**config.mk**
```make
export PLATFORM = asap7
export DESIGN_NAME = sym2_tx
export DESIGN_NICKNAME = d
export VERILOG_FILES = /design/src/rtl/sym2_pkg.sv /design/src/rtl/sym2_tick.sv /design/src/rtl/sym2_tx.sv
export SDC_FILE = /design/constraint.sdc
export NUM_CORES = 1
export LEC_CHECK = 0
export CORE_MARGIN = 1
export CORE_UTILIZATION = 35
export CORNER = TC
export DETAILED_ROUTE_END_ITERATION = 7
export DONT_BUFFER_PORTS = 1
export SYNTH_ARGS = -nofsm -noshare
export SYNTH_HDL_FRONTEND = slang
export SYNTH_HIERARCHICAL = 1
export SYNTH_MINIMUM_KEEP_SIZE = 0
export SYNTH_SLANG_ARGS = --single-unit
```
**constraint.sdc**
```tcl
# times in ps, capacitances in fF
create_clock -name clk -period 260 [get_ports clk]
set_input_delay 26 -clock clk [delete_from_list [all_inputs] [get_ports clk]]
set_output_delay 26 -clock clk [all_outputs]
set_load 1 [all_outputs]
```
**src/rtl/sym2_pkg.sv**
```systemverilog
// Shared types and constants for the 2-bit symbol transmitter.
package sym2_pkg;

    typedef enum logic [1:0] {
        StIdle,
        StStart,
        StData,
        StPar
    } state_e;

    localparam logic [1:0]  SymStart = 2'b11;
    localparam int unsigned FrameLen = 6;

    // Data symbol idx 0 is the MSB pair of the byte.
    function automatic logic [1:0] data_sym(input logic [7:0] b, input logic [1:0] idx);
        logic [1:0] s;
        unique case (idx)
            2'd0:    s = b[7:6];
            2'd1:    s = b[5:4];
            2'd2:    s = b[3:2];
            default: s = b[1:0];
        endcase
        return s;
    endfunction

endpackage

```
**src/rtl/sym2_tick.sv**
```systemverilog
// Symbol-period counter: pulses tick_o on the last cycle of each symbol period.
module sym2_tick #(
    parameter int unsigned SYM_DIV = 1
) (
    input  logic clk,
    input  logic rst,
    input  logic clr_i,
    input  logic en_i,
    output logic tick_o
);

    localparam int unsigned    CntW   = (SYM_DIV > 1) ? $clog2(SYM_DIV) : 1;
    localparam logic [CntW-1:0] CntMax = CntW'(SYM_DIV - 1);

    logic [CntW-1:0] cnt_q, cnt_d;

    always_comb begin
        tick_o = en_i && (cnt_q == CntMax);
        cnt_d  = cnt_q;
        if (clr_i) begin
            cnt_d = '0;
        end else if (en_i) begin
            cnt_d = tick_o ? '0 : cnt_q + 1'b1;
        end
    end

    always_ff @(posedge clk) begin
        if (rst) begin
            cnt_q <= '0;
        end else begin
            cnt_q <= cnt_d;
        end
    end

endmodule

```
**src/rtl/sym2_tx.sv**
```systemverilog
// Serialises bytes into 6-symbol frames (START, D3..D0, PAR) on a 2-bit output.
module sym2_tx
    import sym2_pkg::*;
#(
    parameter int unsigned SYM_DIV = 1
) (
    input  logic       clk,
    input  logic       rst,
    input  logic [7:0] din,
    input  logic       din_valid,
    output logic       din_ready,
    output logic       x1,
    output logic       x0,
    output logic       sym_valid,
    output logic       busy
);

    state_e     state_q;
    logic [7:0] data_q;
    logic [1:0] idx_q;
    logic [1:0] sym_q;
    logic       sym_valid_q;
    logic       busy_q;
    logic       din_ready_q;
    logic       accept;
    logic       tick;

    assign accept = (state_q == StIdle) && din_valid && din_ready_q;

    sym2_tick #(
        .SYM_DIV(SYM_DIV)
    ) u_tick (
        .clk   (clk),
        .rst   (rst),
        .clr_i (accept),
        .en_i  (state_q != StIdle),
        .tick_o(tick)
    );

    // Outputs are computed alongside the state so they change on the same edge.
    always_ff @(posedge clk) begin
        if (rst) begin
            state_q     <= StIdle;
            data_q      <= '0;
            idx_q       <= '0;
            sym_q       <= '0;
            sym_valid_q <= 1'b0;
            busy_q      <= 1'b0;
            din_ready_q <= 1'b0;
        end else begin
            unique case (state_q)
                StIdle: begin
                    din_ready_q <= 1'b1;
                    if (accept) begin
                        data_q      <= din;
                        idx_q       <= '0;
                        sym_q       <= SymStart;
                        sym_valid_q <= 1'b1;
                        busy_q      <= 1'b1;
                        din_ready_q <= 1'b0;
                        state_q     <= StStart;
                    end
                end
                StStart: begin
                    if (tick) begin
                        sym_q   <= data_sym(data_q, 2'd0);
                        idx_q   <= '0;
                        state_q <= StData;
                    end
                end
                StData: begin
                    if (tick) begin
                        if (idx_q == 2'd3) begin
                            sym_q   <= {1'b0, ^data_q};
                            state_q <= StPar;
                        end else begin
                            sym_q <= data_sym(data_q, idx_q + 2'd1);
                        end
                        idx_q <= idx_q + 2'd1;
                    end
                end
                StPar: begin
                    if (tick) begin
                        sym_q       <= '0;
                        sym_valid_q <= 1'b0;
                        busy_q      <= 1'b0;
                        din_ready_q <= 1'b1;
                        state_q     <= StIdle;
                    end
                end
                default: state_q <= StIdle;
            endcase
        end
    end

    assign x1        = sym_q[1];
    assign x0        = sym_q[0];
    assign sym_valid = sym_valid_q;
    assign busy      = busy_q;
    assign din_ready = din_ready_q;

endmodule

```
# Yosys cells after proc, flatten, opt, wreduce, memory -nomap -nowiden
# Cells that the tools add are included.
# op_classes
muxes	22
n_reduce_logical	16
bitwise	1
n_addsub	2
eq_ne	11
# ops
cell	n
two-way mux 2 bit	11
case mux 2 bit (4 select lines)	2
case mux 2 bit (3 select lines)	2
!= test 2 bit (second input constant)	5
equality test 2 bit (second input constant)	4
AND reduction 4 bit	2
XOR reduction 8 bit	1
two-way mux 1 bit	5
AND reduction 5 bit	1
equality test 2 x 1 -> 1 bit (second input constant)	2
zero test 2 bit	2
case mux 1 bit (2 select lines)	2
AND reduction 2 bit	2
nonzero test 2 bit	2
logical AND 1 bit	3
AND reduction 3 bit	1
nonzero test 3 bit	1
adder 2 x 1 -> 2 bit (second input constant)	1
OR reduction 2 bit	1
adder 1 bit (second input constant)	1
inverter 1 bit	1
# word_totals
output_inout_bits	5
register_bits	17

# Longest topological paths before layout
# Gate-level depths: netlist (run 1).
# logic_depth
ltp_word	6
ltp_mapped	7
ltp_nobuf	6

# Hierarchy
# The synthesis (run 1) kept the hierarchy.
# modules_own_cells
mod	area_each_um2	cells_each	n_inst	seq_area_each_um2
sym2_tx	13.618	108	1	4.666
sym2_tick	0.539	4	1	0.292

# Worst setup path before layout (run 1)
# Ideal clock, no wire load.
# synth_path
path_kind	register to register
startpoint	register data_q[0]
endpoint	register sym_q[0]
n_path_buf	0
path_stages_with_launch	6
slack_ps	37.4
arrival_time_ps	201.9
setup_ps	20.7
period_less_slack_ps	222.6
path_cell_list	DFFHQNx1 -> XNOR2x2 -> XNOR2x2 -> XNOR2x2 -> OR3x1 -> OAI21x1
# synth_via
elab_chain_cells	4
elab_cells_between_ends	5
classes_between	mux (4); reduce/logical (1)
# synth_rtl
element	line_no	source
start, declared	sym2_tx.sv:19	logic [7:0] data_q;
start signal, assigned	sym2_tx.sv:55	data_q <= din;
case mux 2 bit (3 select lines) / XOR reduction 8 bit (equally long branches)	sym2_pkg.sv:17, sym2_tx.sv:74	
two-way mux 2 bit (*)	sym2_tx.sv:73	if (idx_q == 2'd3) begin
two-way mux 2 bit (*)	sym2_tx.sv:72	if (tick) begin
case mux 2 bit (4 select lines) (*)	sym2_tx.sv:51	unique case (state_q)
end signal, assigned	sym2_tx.sv:57	sym_q <= SymStart;
end signal, assigned	sym2_tx.sv:74	sym_q <= {1'b0, ^data_q};
end signal, assigned	sym2_tx.sv:77	sym_q <= data_sym(data_q, idx_q + 2'd1);
end, declared	sym2_tx.sv:21	logic [1:0] sym_q;
# Mark *: on every way between the ends. The rest lies on a longest branch, timed or not. The select of a mux whose other input is x is not followed.
# A chain may end at the register's enable or synchronous reset.

# Worst setup path after layout (run 1)
# layout_path
startpoint	register state_q[1]
endpoint	register u_tick.cnt_q
# layout_via
elab_chain_cells	4
elab_cells_between_ends	7
classes_between	mux (1); reduce/logical (6)
# layout_rtl
element	line_no	source
start, declared	sym2_tx.sv:18	state_e state_q;
start signal, assigned	sym2_tx.sv:43	state_q <= StIdle;
start signal, assigned	sym2_tx.sv:61	state_q <= StStart;
start signal, assigned	sym2_tx.sv:68	state_q <= StData;
zero test 2 bit	sym2_tx.sv:28	assign accept = (state_q == StIdle) && din_valid && din_ready_q;
logical AND 1 bit (2 in series)	sym2_tx.sv:28	
via accept	sym2_tx.sv:25	logic accept;
OR reduction 2 bit (no line)	-	
end signal, assigned	sym2_tick.sv:31	cnt_q <= cnt_d;
end, declared	sym2_tick.sv:15	logic [CntW-1:0] cnt_q, cnt_d;
# The timed path passes the listed nets, and every way through them passes these cells.

==> impl_metrics.py, run 1 <==
metrics = {
    "clock_network": {
        "clk_path_buf_depth": 2,
        "root_buffer": "BUFx2",
        "cts_made_buffers": 3,
        "clk_latency_ps": 45,
        "cts_tree": "built",
        "cts_max_level": 1,
        "cts_resized": 0,
        "cts_hold_buf": 9,
        "cts_setup_buffers": 0,
        "cts.sinks": 17,
        "clkTransAtPathRegs_ps": 31,
    },
    "layout": {
        "nets": 134,
        "area_delta_synth_final_pct": 13.6,
        "nFillCells": 202,
        "antennaDiodeCount": 0,
        "drive_gt1_share_pct": 42.6,
    },
    "yosys": {
        "syn_nets": 123,
        "ys.flop_type": "DFFHQNx1",
        "yosys_warnings": 33,
        "syn_avg_cell_area_um2": 0.126,
        "ys_seq_elements": 17,
        "synthArstFlopShare_pct": 0,
        "postSynthCellCount": 112,
        "ys_types": 22,
        "seq_area_frac_synth_pct": 35.0,
        "syn_area_um2": 14.2,
    },
    "detailed_routing": {
        "drt-m2-wl_um": 106,
        "wl_per_cell_um": 1.48,
        "drt-initial-drc-count": 23,
        "ant_nets": 0,
        "routed-via-count": 928,
        "wl_m3_um": 119,
        "first_pass_iters": 2,
        "via_per_inst": 5.52,
        "routed_wl_um": 249,
        "drc": 0,
        "dr_wl_m4_um": 15,
    },
    "global_routing": {
        "grt_pass1_vias": 908,
        "grt.overflow.total": 0,
        "grt_pass1_wl_um": 406,
        "grtUsageTotal_pct": 4.78,
        "grt_max_degree": 13,
    },
    "timing": {
        "min_period_over_period_pct": 90.0,
        "max_clock_freq_mhz": 4270,
        "finalSetupViolCount": 0,
        "skew_ps": 3.10,
        "rsz0062_at_grt": "false",
        "period_minus_slack_ps": 234,
        "finalMaxSlewViolations": 0,
        "worst_pin_slew_ps": 74.1,
        "tns_ps": 0,
        "relSlewSlack_pct": 76.9,
        "hold_viol": 0,
    },
    "worst_setup_path": {
        "worst_ep_arrival_time_ps": 271,
        "critPathLaunchType": "flip-flop",
        "r2r_slack_ps": 26,
        "critPathKind": "reg -> reg",
        "cp.required_ps": 297,
        "endpoint_kind": "flip-flop",
        "critPathMaxFanout": 12,
    },
    "power_and_ir_drop": {
        "p_per_area_nw_per_um2": 12900,
        "vdd_ir_drop_max_mv": 2.71,
        "p_leak_nw": 13.9,
        "finalPower_uw": 208,
    },
    "floorplanning": {
        "dieArea_um2": 69.9,
        "fp.dieH_um": 8.36,
        "die_w_um": 8.36,
        "core_area_um2": 39.2,
        "fp-row-count": 23,
        "initial_core_util_pct": 36.1,
        "io_pins": 16,
    },
    "placed_design": {
        "place_congestion": 0.482,
        "dp_hpwl_um": 192,
        "numPortBuffers": 0,
    },
    "run_status": {
        "status": "finished clean",
    },
    "hold_path": {
        "hold_class": "in -> reg",
    },
    "flow_run": {
        "drv_cap": 0,
    },
}
==> area by class of cell <==
type	count	area (µm²)	share of cell area (%)
Timing Repair Buffer	14	1.09	6.80
Inverter	15	0.685	4.26
Multi-Input combinational cell	72	7.71	48.0
Clock buffer	4	0.292	1.81
Tap cell	46	1.34	8.34
Sequential cell	17	4.96	30.8
==> layer usage <==
| metal | global-route usage, % | share of wire, % | vias up |
|---|---|---|---|
| M1 | - | - | 392 |
| M6 | 0 | 0 | 0 |
| M4 | 1.94 | 6.0 | 11 |
| M5 | 1.97 | 3.2 | 0 |
| M7 | 0 | 0 | - |
| M2 | 9.77 | 43 | 486 |
| M3 | 9.70 | 48 | 39 |
==> path summary, 6_finish.rpt <==
kind | from | endpoint | cells after the start
setup / recovery | state_q[1]$_SDFFE_PP0P_ | u_tick/cnt_q$_SDFFE_PP0P_ | 6
hold / removal | din[7] | data_q[7]$_SDFFE_PP0P_ | 2
setup reg to reg | state_q[1]$_SDFFE_PP0P_ | u_tick/cnt_q$_SDFFE_PP0P_ | 6
hold reg to reg | u_tick/cnt_q$_SDFFE_PP0P_ | u_tick/cnt_q$_SDFFE_PP0P_ | 2
==> cell usage in the layout, fill, tap and decap left out, types with 2 or more instances in the layout <==
master	netlist	final
AO21x1	11	11
DFFHQNx1	17	17
NOR2x1	2	2
INVx2	2	2
OR3x1	5	5
BUFx3	0	5
OA211x2	12	12
OR4x1	2	2
AND3x1	5	5
INVx1	13	13
XNOR2x2	6	6
NAND2x1	10	10
OA21x2	3	3
AOI21x1	2	2
BUFx2	5	13
XOR2x2	2	2
AND2x2	5	5
OAI21x1	2	2
OR2x2	2	2
==> logic make-up after synthesis <==
group / synth area share [%]
AO/OA/AOI/OAI: 25.0
XOR/XNOR: 9.06
buffers and inverters: 10.5
flip-flops: 35.0
AND/OR/NAND/NOR: 20.4
==> flip-flops by register name, summed over array words and instances (netlist names) <==
signal	count
busy	1
data_q	8
u_tick/cnt_q	1
state_q	2
sym_q	2
idx_q	2
din_ready	1
==> where the power goes <==
part	total [mW]	switching (mW)	internal, mW
Combinational	0.0693	0.0301	0.0392
Sequential	0.0976	0.00753	0.0901
Clock	0.0409	0.0252	0.0157
Total	0.208	0.0628	0.145
==> cells in the mapped netlist, types with 3 or more instances <==
cell type / number / area share [%]
AND3x1: 5 / 3.1
BUFx6f: 3 / 3.1
AND2x2: 5 / 3.1
NAND2x1: 10 / 6.2
OA211x2: 12 / 9.9
AO21x1: 11 / 6.8
OA21x2: 3 / 2.2
BUFx2: 5 / 2.6
OR3x1: 5 / 3.1
XNOR2x2: 6 / 6.8
DFFHQNx1: 17 / 35
INVx1: 13 / 4.0
==> worst max-delay path: stages, from the launching register on <==
cell,delay [ps]
DFFHQNx1,66
NAND2x2,23
OR3x1,35
BUFx3,38
INVx2,13
OR4x1,42
INVx2,8
==> through the flow <==
stage	cells	util [%]	instance area (µm²)	setup slack (ps)	hold WS (ps)
floorplan	112	-	14.2	37.4	35.6
global placement	155	38.6	15.1	29.9	22.1
detailed placement	155	38.6	15.1	26.8	22.0
CTS	168	41.0	16.1	25.5	7.08
global route	168	41.0	16.1	17.1	4.26
finish	168	41.0	16.1	26.0	8.25
No activity file was read; power rests on OpenSTA's default activity.
==> run 2: changes to the inputs <==
==> constraint.sdc (replaced) <==
# times in ps, capacitances in fF
create_clock -name clk -period 215 [get_ports clk]
set_input_delay 21.5 -clock clk [delete_from_list [all_inputs] [get_ports clk]]
set_output_delay 21.5 -clock clk [all_outputs]
set_load 1 [all_outputs]
==> run 2 against run 1 <==
  * The flow now finishes with violations (hold timing, setup timing)
  * Critical path depth unchanged
  * Flip-flop and latch count is the same
  * Maximum frequency increased by 7.9%
  * Power is 29% higher
  * Critical endpoint is now idx_q[1]$_SDFFE_PP0P_
  * Highest routed layer unchanged
==> impl_metrics.py, run 2 (same netlist as run 1, synthesis figures left out) <==
metrics = {
    "run_status": {
        "status": "complete, but fails checks",
        "violations": "hold timing, setup timing",
    },
    "worst_setup_path": {
        "critPathMaxFanout": 4,
        "r2r_cells": 6,
        "reg2reg_from": "state_q[1]$_SDFFE_PP0P_",
        "endpoint_kind": "flip-flop",
        "r2r_slack_ps": -2,
        "r2r-end": "idx_q[1]$_SDFFE_PP0P_",
        "crit_end": "idx_q[1]$_SDFFE_PP0P_",
        "critPathKind": "reg -> reg",
        "cp.required_ps": 249,
        "worst_ep_arrival_time_ps": 251,
        "critPathLaunchType": "flip-flop",
        "worstSetupStartpoint": "state_q[1]$_SDFFE_PP0P_",
    },
    "floorplanning": {
        "io_pins": 16,
        "die_w_um": 8.36,
        "core_area_um2": 39.2,
        "initial_core_util_pct": 36.1,
        "fp-row-count": 23,
        "dieArea_um2": 69.9,
        "fp.dieH_um": 8.36,
    },
    "clock_network": {
        "cts_max_level": 1,
        "cts_tree": "built",
        "cts_made_buffers": 3,
        "clk_path_buf_depth": 2,
        "root_buffer": "BUFx2",
        "cts.sinks": 17,
        "cts_hold_buf": 6,
        "clkTransAtPathRegs_ps": 30,
        "clk_latency_ps": 45,
    },
    "power_and_ir_drop": {
        "p_leak_nw": 16.5,
        "combPwrFrac_pct": 38.4,
        "vdd_ir_drop_max_mv": 3.08,
        "swShare_pct": 29.9,
        "pwr-share-clk_pct": 18.3,
        "finalPower_uw": 268,
        "p_per_area_nw_per_um2": 15400,
        "pwr-share-seq_pct": 43.2,
        "internal_power_uw": 188,
        "p_switching_uw": 80.0,
    },
    "global_routing": {
        "grt.overflow.total": 0,
        "grt_max_degree": 13,
        "grt_pass1_wl_um": 426,
        "grt_pass1_vias": 951,
        "grtUsageTotal_pct": 4.93,
    },
    "placed_design": {
        "dpl_cell_area_um2": 16.5,
        "place_congestion": 0.489,
        "numPortBuffers": 0,
        "placedCellCount": 168,
        "dp_hpwl_um": 196,
    },
    "layout": {
        "finish.instance_area_um2": 17.4,
        "largest_register": "data_q",
        "nFillCells": 204,
        "drive_gt1_share_pct": 49.6,
        "largest_reg_flops": 8,
        "layout_common_cells": "17 x DFFHQNx1, 16 x BUFx3, 12 x INVx1, 12 x OA211x2",
        "final_util_pct": 44.3,
        "antennaDiodeCount": 0,
        "area_delta_synth_final_pct": 22.9,
        "final_common_cell": "DFFHQNx1",
        "nets": 145,
        "fin_cells": 179,
    },
    "detailed_routing": {
        "routed_wl_um": 255,
        "first_pass_iters": 2,
        "via_per_inst": 5.73,
        "ant_nets": 0,
        "drt-initial-drc-count": 17,
        "drc": 0,
        "wl_per_cell_um": 1.42,
        "routed-via-count": 1026,
    },
    "timing": {
        "max_clock_freq_mhz": 4610,
        "finalSetupViolCount": 6,
        "min_period_over_period_pct": 101,
        "hold_viol": 5,
        "worst_pin_slew_ps": 76.6,
        "fin_ws_ps": -1.78,
        "finalMaxSlewViolations": 0,
        "rsz0062_at_grt": "true",
        "skew_ps": 2.93,
        "relSlewSlack_pct": 76.1,
        "period_minus_slack_ps": 217,
        "timing.hold.ws_ps": -35.6,
        "tns_ps": -6.62,
    },
    "hold_path": {
        "hold_class": "in -> reg",
        "holdPathStages": 1,
    },
    "flow_run": {
        "drv_cap": 0,
    },
}
[run 2: metal layers]
| layer | wire length [µm] | vias up | GRT usage, % |
|---|---|---|---|
| M4 | 21 | 12 | 2.12 |
| M2 | 102 | 554 | 10.4 |
| M1 | - | 414 | - |
| M5 | 9 | 0 | 1.65 |
| M7 | 0 | - | 0 |
| M6 | 0 | 0 | 0 |
| M3 | 123 | 46 | 9.94 |
[run 2: power groups by stage]
stage,clock [mW],combinational (mW),sequential [mW]
3_5_place_dp,0,0.0987,0.120
6_report,0.0491,0.103,0.116
3_3_place_gp,0,0.0982,0.120
5_1_grt,0.0529,0.107,0.116
2_1_floorplan,0,0.0806,0.120
4_1_cts,0.0505,0.103,0.116
[run 2: repair_timing]
item	in CTS	in global routing
setup buffers	0	0
setup endpoints to repair	4	8
pin swaps	5	1
resized for setup	3	0
gates cloned	1	0
endpoints found under the hold margin	11	5
[run 2: final cells by class]
class                           instances  area [µm²]  share of cell area (%)
Clock buffer                            4       0.292                    1.68
Inverter                               15       0.714                    4.11
Multi-Input combinational cell         72        7.89                    45.3
Sequential cell                        17        4.96                    28.5
Tap cell                               46        1.34                    7.71
Timing Repair Buffer                   25        2.20                    12.7
[run 2: through the flow]
step | hold slack [ps] | setup slack (ps)
after floorplan | 31.1 | -4.35
after detailed placement | 17.9 | -4.61
after global placement | 17.5 | -1.99
after CTS | -37.8 | -1.33
after global routing | -38.7 | -8.05
final | -35.6 | -1.78
[run 2: critical path, cell delays in order (launching register included)]
cell,delay (ps)
DFFHQNx1,67
NAND2x2,14
OR3x1,43
BUFx6f,26
AO21x1,21
AO21x1,22
AOI21x1,11
[run 2: worst min path at each step]
stage,start,endpoint,slack (ps)
global placement,rst,busy$_SDFFE_PP0P_,17
detailed placement,rst,busy$_SDFFE_PP0P_,18
finish,rst,busy$_SDFFE_PP0P_,-36
CTS,rst,idx_q[1]$_SDFFE_PP0P_,-38
floorplan,rst,u_tick/cnt_q$_SDFFE_PP0P_,31
global route,rst,idx_q[1]$_SDFFE_PP0P_,-39
==> run 3: changes to the inputs <==
--- a/config.mk
+++ b/config.mk
@@ -5,11 +5,14 @@
 export SDC_FILE = /design/constraint.sdc
 export NUM_CORES = 1
 export LEC_CHECK = 0
+export CELL_PAD_IN_SITES_DETAIL_PLACEMENT = 1
+export CELL_PAD_IN_SITES_GLOBAL_PLACEMENT = 1
 export CORE_MARGIN = 1
 export CORE_UTILIZATION = 35
 export CORNER = TC
 export DETAILED_ROUTE_END_ITERATION = 7
 export DONT_BUFFER_PORTS = 1
+export PLACE_DENSITY_LB_ADDON = 0.1
 export SYNTH_ARGS = -nofsm -noshare
 export SYNTH_HDL_FRONTEND = slang
 export SYNTH_HIERARCHICAL = 1
==> run 3 against run 2 <==
  * The flow finishes with violations (setup timing)
  * Core utilization grew 2.0 points
  * Critical path depth unchanged
  * Maximum frequency decreased by 0.62%
  * Critical endpoint is now data_q[2]$_SDFFE_PP0P_
  * Largest power group unchanged
==> impl_metrics.py, run 3 (same netlist as run 1, synthesis figures left out) <==
metrics = {
    "run_status": {
        "violations": "setup timing",
        "status": "complete, but fails checks",
    },
    "power_and_ir_drop": {
        "finalPower_uw": 276,
        "p_leak_nw": 17.9,
        "vdd_ir_drop_max_mv": 3.30,
        "p_per_area_nw_per_um2": 15200,
    },
    "flow_run": {
        "drv_cap": 0,
    },
    "floorplanning": {
        "initial_core_util_pct": 36.1,
        "fp.dieH_um": 8.36,
        "io_pins": 16,
        "fp-row-count": 23,
        "core_area_um2": 39.2,
        "die_w_um": 8.36,
        "dieArea_um2": 69.9,
    },
    "placed_design": {
        "place_congestion": 0.475,
        "numPortBuffers": 0,
        "dp_hpwl_um": 223,
        "placedCellCount": 170,
        "dp_slack_ps": -11.4,
    },
    "detailed_routing": {
        "routed-via-count": 1010,
        "routed_wl_um": 284,
        "drt-initial-drc-count": 18,
        "first_pass_iters": 2,
        "via_per_inst": 5.46,
        "wl_per_cell_um": 1.54,
        "ant_nets": 0,
        "drc": 0,
    },
    "worst_setup_path": {
        "r2r-end": "data_q[2]$_SDFFE_PP0P_",
        "critPathLaunchType": "flip-flop",
        "endpoint_kind": "flip-flop",
        "critPathMaxFanout": 7,
        "cp.required_ps": 250,
        "reg2reg_from": "state_q[1]$_SDFFE_PP0P_",
        "r2r_slack_ps": -3,
        "r2r_cells": 6,
        "critPathKind": "reg -> reg",
        "worst_ep_arrival_time_ps": 253,
    },
    "timing": {
        "relSlewSlack_pct": 77.7,
        "period_minus_slack_ps": 218,
        "fin_ws_ps": -3.14,
        "timing.hold.ws_ps": 2.64,
        "max_clock_freq_mhz": 4580,
        "tns_ps": -15.5,
        "hold_viol": 0,
        "min_period_over_period_pct": 101,
        "finalMaxSlewViolations": 0,
        "skew_ps": 3.32,
        "finalSetupViolCount": 8,
        "worst_pin_slew_ps": 71.5,
        "rsz0062_at_grt": "true",
    },
    "hold_path": {
        "holdPathStages": 2,
        "min-delay-start": "din[0]",
        "hold_class": "in -> reg",
        "min_to": "data_q[0]$_SDFFE_PP0P_",
    },
    "layout": {
        "nFillCells": 275,
        "largest_reg_flops": 8,
        "final_common_cell": "BUFx3",
        "largest_register": "data_q",
        "fin_cells": 185,
        "area_delta_synth_final_pct": 28.4,
        "antennaDiodeCount": 0,
        "nets": 151,
        "layout_common_cells": "21 x BUFx3, 17 x DFFHQNx1, 12 x INVx1, 12 x OA211x2, 12 x BUFx2",
        "drive_gt1_share_pct": 54.0,
    },
    "clock_network": {
        "cts_made_buffers": 3,
        "root_buffer": "BUFx2",
        "clkTransAtPathRegs_ps": 32,
        "cts_tree": "built",
        "cts_max_level": 1,
        "clk_latency_ps": 46,
        "cts.sinks": 17,
        "clk_path_buf_depth": 2,
    },
    "global_routing": {
        "grt.overflow.total": 0,
        "grtUsageTotal_pct": 5.40,
        "grt_pass1_vias": 1026,
        "grt_pass1_wl_um": 461,
        "grt_max_degree": 13,
    },
}
run 3: layer usage:
metal / wire length, µm / share of wire (%) / up-vias / track usage (%)
M6: 0 / 0 / 0 / 0
M5: 9 / 3.2 / 0 / 1.91
M4: 11 / 3.9 / 10 / 1.69
M1: - / - / 426 / -
M7: 0 / 0 / - / 0
M2: 117 / 41 / 545 / 11.1
M3: 146 / 51 / 29 / 11.6
run 3: cell type report:
cell class / count / area (µm²) / area share (%)
Tap cell: 46 / 1.34 / 7.38
Timing Repair Buffer: 31 / 2.83 / 15.6
Sequential cell: 17 / 4.96 / 27.3
Inverter: 15 / 0.700 / 3.85
Clock buffer: 4 / 0.292 / 1.60
Multi-Input combinational cell: 72 / 8.06 / 44.3
run 3: report_power, final:
group / leakage, nW / internal, mW / switching [mW]
clock network: 0.273 / 0.0190 / 0.0313
registers: 3.80 / 0.109 / 0.00696
logic: 13.8 / 0.0647 / 0.0456
run 3: worst max path at each step:
stage	from	endpoint	slack, ps	cells after the start
floorplan	state_q[0]$_SDFFE_PP0P_	sym_q[0]$_SDFFE_PP0P_	-4	7
global placement	state_q[0]$_SDFFE_PP0P_	sym_q[0]$_SDFFE_PP0P_	-7	6
detailed placement	state_q[0]$_SDFFE_PP0P_	sym_q[0]$_SDFFE_PP0P_	-11	6
CTS	data_q[3]$_SDFFE_PP0P_	sym_q[0]$_SDFFE_PP0P_	-3	5
global route	state_q[0]$_SDFFE_PP0P_	sym_q[0]$_SDFFE_PP0P_	-9	6
finish	state_q[1]$_SDFFE_PP0P_	data_q[2]$_SDFFE_PP0P_	-3	6
run 3: what timing repair did:
item,4_1_cts,5_1_grt
endpoints found under the setup margin,8,12
gates resized for setup,4,2
endpoints found under the hold margin,11,0
hold buffers,8,0
setup buffers,2,1
pin swaps,0,1
run 3: metrics by stage:
| step | cell area [µm²] | utilization [%] |
|---|---|---|
| final | 18.2 | 46.3 |
| after global routing | 18.2 | 46.3 |
| after CTS | 18.0 | 45.8 |
| after detailed placement | 16.7 | 42.5 |
| after global placement | 16.7 | 42.5 |
| after floorplan | 14.3 | - |
run 3: worst max-delay path, stage by stage, from the launching register on:
cell and delay [ps]:
DFFHQNx1 68, NAND2x2 16, OR3x1 39, BUFx6f 25, BUFx12f 21, NAND2x2 9
OA211x2 26
